==> src/rtl/coin_pkg.sv <==
// Shared types and constants for the coin credit front end.
package coin_pkg;

  localparam int CREDIT_W = 5;

  localparam logic [CREDIT_W-1:0] CREDIT_SW0 = 5'd5;
  localparam logic [CREDIT_W-1:0] CREDIT_SW1 = 5'd10;
  localparam logic [CREDIT_W-1:0] CREDIT_SW2 = 5'd20;

  typedef enum logic [1:0] {
    COIN_5,
    COIN_10,
    COIN_20
  } coin_id_t;

  function automatic logic [CREDIT_W-1:0] coin_value(input coin_id_t id);
    case (id)
      COIN_5:  return CREDIT_SW0;
      COIN_10: return CREDIT_SW1;
      COIN_20: return CREDIT_SW2;
      default: return '0;
    endcase
  endfunction

endpackage

==> src/rtl/switch_debouncer.sv <==
// Two-flop synchroniser, hold-time debouncer and rising-edge detector
// for one raw mechanical switch.
module switch_debouncer #(
  parameter int DEBOUNCE_CYCLES = 1000000
) (
  input  logic clk,
  input  logic rst,
  input  logic raw,
  output logic level,
  output logic rise_pulse
);

  localparam int CNT_W = (DEBOUNCE_CYCLES > 2) ? $clog2(DEBOUNCE_CYCLES) : 1;
  localparam logic [CNT_W-1:0] CNT_LAST = CNT_W'(DEBOUNCE_CYCLES - 1);

  logic             sync_1;
  logic             sync_2;
  logic [CNT_W-1:0] cnt;
  logic             level_d;

  always_ff @(posedge clk) begin
    if (rst) begin
      sync_1  <= 1'b0;
      sync_2  <= 1'b0;
      cnt     <= '0;
      level   <= 1'b0;
      level_d <= 1'b0;
    end else begin
      sync_1  <= raw;
      sync_2  <= sync_1;
      level_d <= level;
      if (sync_2 == level) begin
        cnt <= '0;
      end else if (cnt == CNT_LAST) begin
        level <= sync_2;
        cnt   <= '0;
      end else begin
        cnt <= cnt + 1'b1;
      end
    end
  end

  assign rise_pulse = level & ~level_d;

endmodule

==> src/rtl/coin_credit_tx.sv <==
// Per-switch pending coin counters, fixed-priority arbiter and the
// registered valid/ready credit output.
module coin_credit_tx
  import coin_pkg::*;
#(
  parameter int DEBOUNCE_CYCLES = 1000000,
  parameter int PEND_MAX        = 3
) (
  input  logic                clk,
  input  logic                rst,
  input  logic                sw0,
  input  logic                sw1,
  input  logic                sw2,
  input  logic                credit_ready,
  output logic                credit_valid,
  output logic [CREDIT_W-1:0] credit_amount,
  output logic                overflow
);

  localparam logic [1:0] PEND_LIM = 2'(PEND_MAX);

  logic [2:0]      raw;
  logic [2:0]      level;
  logic [2:0]      rise;
  logic [2:0]      pulse;
  logic [2:0][1:0] pend;
  logic [2:0]      dec;
  logic [2:0]      ovf_vec;
  logic            out_free;
  logic            any_pend;
  coin_id_t        sel_id;

  assign raw = {sw2, sw1, sw0};

  for (genvar g = 0; g < 3; g++) begin : g_sw
    switch_debouncer #(
      .DEBOUNCE_CYCLES(DEBOUNCE_CYCLES)
    ) u_db (
      .clk       (clk),
      .rst       (rst),
      .raw       (raw[g]),
      .level     (level[g]),
      .rise_pulse(rise[g])
    );
  end

  assign pulse = rise & level;

  always_comb begin
    out_free = !credit_valid || credit_ready;
    any_pend = (pend[0] != 2'd0) || (pend[1] != 2'd0) || (pend[2] != 2'd0);
    sel_id   = COIN_5;
    dec      = 3'b000;
    if (pend[0] != 2'd0) begin
      sel_id = COIN_5;
      dec[0] = out_free;
    end else if (pend[1] != 2'd0) begin
      sel_id = COIN_10;
      dec[1] = out_free;
    end else if (pend[2] != 2'd0) begin
      sel_id = COIN_20;
      dec[2] = out_free;
    end
    for (int i = 0; i < 3; i++) begin
      ovf_vec[i] = pulse[i] && !dec[i] && (pend[i] == PEND_LIM);
    end
  end

  always_ff @(posedge clk) begin
    if (rst) begin
      pend          <= '0;
      credit_valid  <= 1'b0;
      credit_amount <= '0;
      overflow      <= 1'b0;
    end else begin
      for (int i = 0; i < 3; i++) begin
        case ({pulse[i], dec[i]})
          2'b10:   if (pend[i] != PEND_LIM) pend[i] <= pend[i] + 2'd1;
          2'b01:   pend[i] <= pend[i] - 2'd1;
          default: ;
        endcase
      end
      overflow <= |ovf_vec;
      // Output register only moves when empty or being accepted this cycle.
      if (out_free) begin
        if (any_pend) begin
          credit_valid  <= 1'b1;
          credit_amount <= coin_value(sel_id);
        end else begin
          credit_valid  <= 1'b0;
          credit_amount <= '0;
        end
      end
    end
  end

endmodule

==> config.mk <==
export PLATFORM = ihp-sg13g2
export DESIGN_NAME = coin_credit_tx
export DESIGN_NICKNAME = d
export VERILOG_FILES = /design/src/rtl/coin_pkg.sv /design/src/rtl/switch_debouncer.sv /design/src/rtl/coin_credit_tx.sv
export SDC_FILE = /design/constraint.sdc
export NUM_CORES = 1
export LEC_CHECK = 0
export ABC_AREA = 1
export BUFFER_PORTS_ARGS = -buffer_cell sg13g2_buf_2
export CORE_UTILIZATION = 60
export DETAILED_ROUTE_END_ITERATION = 7
export GPL_TIMING_DRIVEN = 0
export PLACE_DENSITY = 0.9
export SYNTH_ARGS = -nofsm -noshare
export SYNTH_HDL_FRONTEND = slang
export SYNTH_SLANG_ARGS = --single-unit
==> constraint.sdc <==
create_clock -name clk -period 1.9 [get_ports clk]
set_input_delay 0.19 -clock clk [delete_from_list [all_inputs] [get_ports clk]]
set_output_delay 0.19 -clock clk [all_outputs]
set_load 0.03 [all_outputs]
==> impl_metrics.ini, run 1 <==
[status]
status = finished, violations left
violations = fanout limit

[critical_path]
cp_cell_sequence = nand2_2 > nor2b_2 > nand2_2 > nor2b_2 > nand2_2 > nor2b_2 > nand2_2 > nor2_2 > nand3_1 > nor3_2 > nand3_1 > nor3_2 > and2_1 > nor2_1 > nor2_1
worst-setup-path-type = register to register
path_buf_inv = 0
path_delay_family = simple AND/OR/NAND/NOR gates
arrival_ps = 2060
worstPathRequired_ps = 2110
crit_slowest_cell = dfrbpq_2
critPathLaunchType = register
worst_path_most_repeated_cell = nand2_2
cp-end-kind = register
worst_path_largest_cell_delay_ps = 190
critical_path_peak_fanout = 4

[synthesis]
synth_top_area_cell = dfrbpq_1
ys_warn_count = 1
synth-main-ff-cell = dfrbpq_1
synth_area_mm2 = 0.00703
synth_cell_types = 24
synth-seq-cells = 84
synthTopCellsByArea = dfrbpq_1, nor2_1, nor3_1
synth_top_area_share_pct = 58.5
ys_seq_area_share_pct = 58.5
synth_area_per_cell_um2 = 15.9
netlist_instances = 441

[global_route]
grt_start_max_net_pins = 17
grt_antenna_before_repair = 0
grt_pass1_vias = 2914
grt.overflow.total = 0
grtUsageTotal_pct = 7.06
grt_pass1_wl_um = 16500

[sta]
fin_ws_ps = 50.6
final_hold_viol_count = 0
drv_slew = 0
period_minus_slack_ps = 1850
slew_headroom_pct = 88.7
rsz0062_at_grt = true
drv_fanout = 1
finalCritPeriodShare_pct = 97.3
max_freq_mhz = 541
setup_viol = 0
finalClockSkew_ps = 9.08
tightest_slew_ps = 283
setup_tns_ps = 0

[routing]
ant_nets = 0
drtPass1Iterations = 4
avgRoutedWirePerCell_um = 17.8
drt-initial-drc-count = 243
wirelength_um = 11000
vias = 3273
vias_per_cell = 5.28
drcViolationCount = 0

[die]
start_util_pct = 61.8
die_w_um = 143
nWellTaps = 0
coreArea_mm2 = 0.0114
io_pins = 13
die-area_mm2 = 0.0205
die_h_um = 143
rows = 28

[cts]
cts_buffers = 17
max-clock-path-buffers = 2
cts_root_buf = buf_4
cts_tree = done
cts.clk_slew.worst_paths_ps = 30
htree_levels = 4
clock_sinks = 84
clock_latency_ps = 340

[finish]
diodes = 0
most-common-layout-cells = tiehi, nor2_1, inv_1
fin_cells = 620
drive_gt1_share_pct = 10.5
final_nets = 616
area_growth_pct = 22.9
mostFrequentLayoutCell = tiehi
final_util_pct = 75.9

[place]
dpl_worst_slack_ps = 14.3
dp_cells = 543
place_congestion = 0.457
port_buffers = 12
dp_hpwl_um = 7220

[pwr]
p_per_area_mw_per_mm2 = 424
total_power_mw = 3.66
leakage_nw = 221
peakVddDrop_mv = 3.72

[run]
max_cap_viol_count = 0

[min_path]
hp-class = primary input to register
-- layout make-up --
class	count	area, um^2
repair buffers	67	537
tie cells	84	610
flip-flops and latches	84	4120
inverters	69	376
clock inverters	12	65.3
clock buffers	17	392
fillers	447	2740
plain buffers	6	43.5
multi-input cells	281	2490
-- layer usage --
layer | track usage [%] | routed length, um
Metal5 | 0 | 10
Metal4 | 0 | 612
Metal3 | 9.83 | 4030
Metal2 | 19.6 | 6350
-- repair_timing --
item | 4_1_cts | 5_1_grt
setup buffers | 0 | 45
gates resized for setup | 0 | 6
hold endpoints to repair | 3 | 0
hold buffers | 3 | 0
endpoints found under the setup margin | 0 | 12
-- cell usage after synthesis, types with 2 or more instances --
cell type and count:
a21oi_1 20, and2_1 7, buf_1 6, dfrbpq_1 84
inv_1 69, nand2_1 32, nand2_2 9, nand2b_1 2
nand3_1 11, nand4_1 5, nor2_1 82, nor2_2 4
nor2b_1 14, nor2b_2 7, nor3_1 59, nor3_2 8
nor4_1 3, o21ai_1 13
-- stage by stage --
stage / area, um^2 / hold slack, ps
CTS: 8300 / 94.0
finish: 8640 / 101
detailed placement: 7790 / 254
global route: 8640 / 74.8
floorplan: 7630 / 246
global placement: 7740 / 248
-- registers in the layout, summed over array words and instances, names as in the netlist --
signal	cells
g_sw.u_db.sync_2	3
overflow	1
g_sw.u_db.sync_1	3
credit_amount	4
g_sw.u_db.level	3
credit_valid	1
g_sw.u_db.cnt	60
g_sw.u_db.level_d	3
pend	6
-- final timing paths --
check / from / to / slack (ps) / cells after the start
hold / removal: rst / credit_amount[2] / 100 / 3
setup / recovery: g_sw[2].u_db.cnt[0] / g_sw[2].u_db.cnt[18] / 50 / 15
setup reg to reg: g_sw[2].u_db.cnt[0] / g_sw[2].u_db.cnt[18] / 50 / 15
hold reg to reg: g_sw[2].u_db.sync_1 / g_sw[2].u_db.sync_2 / 260 / 1
-- logic make-up after synthesis --
logic type / after synthesis / share of synthesized area [%]
xor gates and xnor gates: 1 / 0.206
other: 1 / 0.103
and+or+nand+nor: 245 / 30.6
DFF: 84 / 58.5
AOI/OAI and AO/OA: 35 / 4.65
buffers and inverters: 75 / 5.96
-- report_power, final --
group	internal, mW	switching (mW)
Clock	0.654	0.464
Combinational	0.0363	0.0772
Sequential	2.42	0.00866
-- tightest hold or removal path: cells and delay by family --
| family | cells | cell delay, ps |
|---|---|---|
| buffers and inverters | 2 | 170 |
| AOI/OAI and AO/OA | 1 | 40 |
Power figures use the tool's default switching activity.
==> inputs of run 2 (changes only) <==
RECOVER_POWER = 50   (was default)
==> impl_metrics.ini, run 2 (synthesis gave the netlist of run 1 again) <==
[critical_path]
critPathLaunchType = register
crit_slowest_cell = nor3_2
worst_path_most_repeated_cell = nand2_2
arrival_ps = 2070
path_delay_family = simple AND/OR/NAND/NOR gates
cp-end-kind = register
worst-setup-path-type = register to register
path_buf_inv = 0
critical_path_peak_fanout = 6
worst_path_largest_cell_delay_ps = 230
cp_cell_sequence = nand2_2 > nor2b_2 > nand2_2 > nor2b_2 > nand2_2 > nor2b_2 > nand2_2 > nor2_2 > nand3_1 > nor3_2 > nand3_1 > nor3_2 > and2_1 > nor2_2 > nor2_2
worstPathRequired_ps = 2120

[routing]
wirelength_um = 11000
ant_nets = 0
vias_per_cell = 5.29
wl_metal3_um = 4010
wl_metal2_um = 6250
drtPass1Iterations = 4
drcViolationCount = 0
avgRoutedWirePerCell_um = 17.7
vias = 3279
top_layer = Metal5
metal4_length_um = 707
drt-initial-drc-count = 228

[pwr]
peakVddDrop_mv = 3.72
combPwrFrac_pct = 3.0
p_seq_share_pct = 66.4
leakage_nw = 221
p_sw_share_pct = 15.1
switching_power_mw = 0.551
p_int_mw = 3.11
p_per_area_mw_per_mm2 = 425
power.share.clock_pct = 30.6

[die]
die_w_um = 143
io_pins = 13
die_h_um = 143
start_util_pct = 61.8
rows = 28
coreArea_mm2 = 0.0114
nWellTaps = 0
die-area_mm2 = 0.0205

[finish]
final_nets = 616
area_growth_pct = 22.7
largest_reg_flops = 60
largest-register = g_sw.u_db.cnt
drive_gt1_share_pct = 9.19
final_util_pct = 75.8
most-common-layout-cells = tiehi, nor2_1, inv_1
mostFrequentLayoutCell = tiehi
reg_top3 = g_sw.u_db.cnt (60), pend (6), credit_amount (4)
fillers = 449
diodes = 0

[sta]
period_minus_slack_ps = 1850
tightest_slew_ps = 285
max_freq_mhz = 542
timing.hold.ws_ps = 124
drv_fanout = 1
setup_tns_ps = 0
finalClockSkew_ps = 9.19
slew_headroom_pct = 88.6
final_hold_viol_count = 0
fin_ws_ps = 54.1
setup_viol = 0
drv_slew = 0
finalCritPeriodShare_pct = 97.2
rsz0062_at_grt = true

[global_route]
grt_pass1_wl_um = 16500
grt_antenna_before_repair = 0
grt.overflow.total = 0
grt_pass1_vias = 2914
grt_start_max_net_pins = 17
grtUsageTotal_pct = 7.06

[place]
dp_hpwl_um = 7220
place_congestion = 0.457
port_buffers = 12
dpl_worst_slack_ps = 14.3

[cts]
cts_root_buf = buf_4
htree_levels = 4
clock_latency_ps = 340
clock_sinks = 84
max-clock-path-buffers = 2
cts.clk_slew.worst_paths_ps = 40
cts_buffers = 17
cts_tree = done

[status]
violations = fanout limit
status = finished, violations left

[run]
max_cap_viol_count = 0

[min_path]
hp-class = primary input to register
[run 2: repair_timing]
item	in CTS	in global routing
resized for setup	0	6
endpoints found under the hold margin	3	0
setup buffers	0	45
hold buffers	3	0
setup endpoints to repair	0	12
[run 2: path summary, 6_finish.rpt]
| kind | to | start | slack, ps | cells past startpoint |
|---|---|---|---|---|
| worst max-delay path | g_sw[1].u_db.cnt[18] | g_sw[1].u_db.cnt[0] | 50 | 15 |
| worst min-delay path | credit_amount[2] | rst | 120 | 3 |
| worst max register to register | g_sw[1].u_db.cnt[18] | g_sw[1].u_db.cnt[0] | 50 | 15 |
| worst min register to register | g_sw[2].u_db.sync_2 | g_sw[2].u_db.sync_1 | 260 | 1 |
[run 2: power by group through the flow]
| stage | Sequential, mW | Clock (mW) | Combinational (mW) |
|---|---|---|---|
| 3_5_place_dp | 2.46 | 0 | 0.103 |
| 3_3_place_gp | 2.46 | 0 | 0.0980 |
| 5_1_grt | 2.43 | 1.21 | 0.126 |
| 4_1_cts | 2.43 | 1.14 | 0.108 |
| 2_1_floorplan | 2.46 | 0 | 0.0673 |
| 6_report | 2.43 | 1.12 | 0.111 |
[run 2: tightest hold or removal path, stage by stage]
cell and delay (ps):
buf_1 80, buf_1 110, a21oi_1 40
[run 2: routing by layer]
| layer | vias to the layer above | global-route usage [%] |
|---|---|---|
| Metal4 | 6 | 0 |
| Metal2 | 1405 | 19.6 |
| Metal5 | - | 0 |
| Metal1 | 1738 | - |
| Metal3 | 130 | 9.83 |
[run 2: area by class of cell]
type / count / area [um^2] / area share (%)
Clock buffer: 17 / 392 / 4.54
Sequential cell: 84 / 4120 / 47.8
Multi-Input combinational cell: 281 / 2490 / 28.9
Tie cell: 84 / 610 / 7.07
Timing Repair Buffer: 67 / 523 / 6.06
Inverter: 69 / 376 / 4.35
Buffer: 6 / 43.5 / 0.505
Clock inverter: 12 / 65.3 / 0.757
[run 2: per-stage QoR]
step	total power, mW	std cells	area (um^2)
after floorplan	2.53	524	7630
after global placement	2.55	536	7740
after detailed placement	2.56	543	7790
after CTS	3.67	575	8300
after global routing	3.77	620	8630
final	3.66	620	8630
==> inputs of run 3 (changes only) <==
GPL_TIMING_DRIVEN = default   (was 0)
SETUP_SLACK_MARGIN = 0.5   (was default)
clock period = 2.25 ns   (was 1.9 ns; I/O delays follow)
==> impl_metrics.ini, run 3 (synthesis gave the netlist of run 1 again) <==
[status]
status = finished, violations left
violations = fanout limit

[finish]
fillers = 420
largest-register = g_sw.u_db.cnt
largest_reg_flops = 60
drive_gt1_share_pct = 8.19
final_util_pct = 77.8
area_growth_pct = 25.9
mostFrequentLayoutCell = buf_1
final_nets = 655
reg_top3 = g_sw.u_db.cnt (60), pend (6), credit_amount (4)
most-common-layout-cells = buf_1, tiehi, inv_1, nor2_1, dfrbpq_1
diodes = 0

[cts]
cts.clk_slew.worst_paths_ps = 40
cts_buffers = 17
clock_latency_ps = 340
max-clock-path-buffers = 2
clock_sinks = 84
htree_levels = 4
cts_tree = done
cts_root_buf = buf_4
ctsHoldBuffers = 0

[pwr]
leakage_nw = 214
peakVddDrop_mv = 4.03
p_per_area_mw_per_mm2 = 352

[critical_path]
cp-end-kind = register
r2r-end = g_sw[2].u_db.cnt[19]
arrival_ps = 2250
r2r_slack_ps = 210
worstSetupEndpoint = g_sw[2].u_db.cnt[19]
r2r_cells = 14
rr_startpoint = g_sw[2].u_db.cnt[0]
crit_start = g_sw[2].u_db.cnt[0]
worstPathRequired_ps = 2460
critical_path_peak_fanout = 4
critPathLaunchType = register
worst-setup-path-type = register to register

[sta]
finalCritPeriodShare_pct = 90.6
drv_fanout = 1
fin_ws_ps = 212
tightest_slew_ps = 257
rsz0062_at_grt = true
final_hold_viol_count = 0
max_freq_mhz = 491
drv_slew = 0
period_minus_slack_ps = 2040
slew_headroom_pct = 89.7
setup_viol = 0
finalClockSkew_ps = 7.39
timing.hold.ws_ps = 41.5
setup_tns_ps = 0

[die]
die-area_mm2 = 0.0205
nWellTaps = 0
die_h_um = 143
start_util_pct = 61.8
io_pins = 13
coreArea_mm2 = 0.0114
die_w_um = 143
rows = 28

[global_route]
grt_antenna_before_repair = 0
grt.overflow.total = 0
grt_pass1_wl_um = 16600
grt_pass1_vias = 2967
grt_start_max_net_pins = 17
grtUsageTotal_pct = 7.08

[routing]
wirelength_um = 13800
metal4_length_um = 1530
ant_nets = 0
drt-initial-drc-count = 423
vias_per_cell = 5.69
vias = 3753
drcViolationCount = 0
wl_metal3_um = 4600
drtPass1Iterations = 5
avgRoutedWirePerCell_um = 20.9
wl_metal2_um = 7600

[place]
port_buffers = 12
place_congestion = 0.457
dp_hpwl_um = 7010
dpl_worst_slack_ps = 434

[min_path]
hp-class = primary input to register

[run]
max_cap_viol_count = 0
==> run 3: cell types whose count changed in the layout (fill, tap and decap cells not counted) <==
cell | before | now
nand2_1 | 31 | 32
nor3_2 | 8 | 4
nor2b_1 | 14 | 15
nor2_1 | 82 | 81
nor2b_2 | 7 | 6
buf_2 | 5 | 7
nor3_1 | 59 | 63
nor2_2 | 4 | 5
dlygate4sd3_1 | 3 | 0
nand2_2 | 10 | 9
buf_1 | 65 | 105
==> run 3: worst min-delay path by stage <==
| stage | to | depth (start not counted) | slack, ps | startpoint |
|---|---|---|---|---|
| after global placement | g_sw[1].u_db.sync_2 | 1 | 250 | g_sw[1].u_db.sync_1 |
| after CTS | g_sw[0].u_db.sync_1 | 2 | 30 | sw0 |
| after global routing | g_sw[0].u_db.sync_1 | 2 | 20 | sw0 |
| final | g_sw[0].u_db.sync_1 | 2 | 40 | sw0 |
| after floorplan | g_sw[0].u_db.sync_2 | 1 | 250 | g_sw[0].u_db.sync_1 |
| after detailed placement | g_sw[2].u_db.sync_2 | 1 | 250 | g_sw[2].u_db.sync_1 |
==> run 3: report_power, final <==
group	total, mW	internal [mW]	switching [mW]
sequential	2.05	2.05	0.00784
clock	0.967	0.552	0.414
combinational	0.0916	0.0252	0.0663
total	3.11	2.62	0.488
==> run 3: worst max-delay path, stage by stage (launching register included) <==
cell      delay, ps
dfrbpq_2        210
nand2_2          60
nor2b_1         120
nand2_1         100
nor2b_2          80
nand2_2          70
nor2b_2          90
nand2_2          70
nor2_2           90
nand3_1         120
nor3_1          230
nand3_1         220
nor3_2          180
nand3_1         150
a21oi_1         120
==> run 3: what timing repair did <==
| action | 4_1_cts | 5_1_grt |
|---|---|---|
| setup endpoints to repair | 7 | 23 |
| setup buffers | 9 | 82 |
| pin swaps | 6 | 21 |
| hold endpoints to repair | 0 | 0 |
| resized for setup | 0 | 10 |
==> run 3: layout make-up <==
class / count / area, um^2 / share of cell area (%)
clock buffers: 17 / 392 / 4.43
clock inverters: 12 / 65.3 / 0.738
inverters: 69 / 376 / 4.24
multi-input cells: 281 / 2460 / 27.8
flip-flops and latches: 84 / 4120 / 46.6
tie cells: 84 / 610 / 6.89
repair buffers: 112 / 826 / 9.33
==> run 3: through the flow <==
step           instances  cell area, um^2  power (mW)
2_1_floorplan        524             7630        2.14
3_3_place_gp         539             7760        2.16
3_5_place_dp         539             7760        2.16
4_1_cts              577             8290        3.10
5_1_grt              659             8850        3.20
6_report             659             8850        3.11
==> run 3: per-layer routing <==
layer	part of all wire, %	global-route usage [%]	vias up
Metal1	-	-	1825
Metal2	55	20.4	1686
Metal4	11	0	6
Metal5	0.12	0	-
Metal3	33	9.27	236
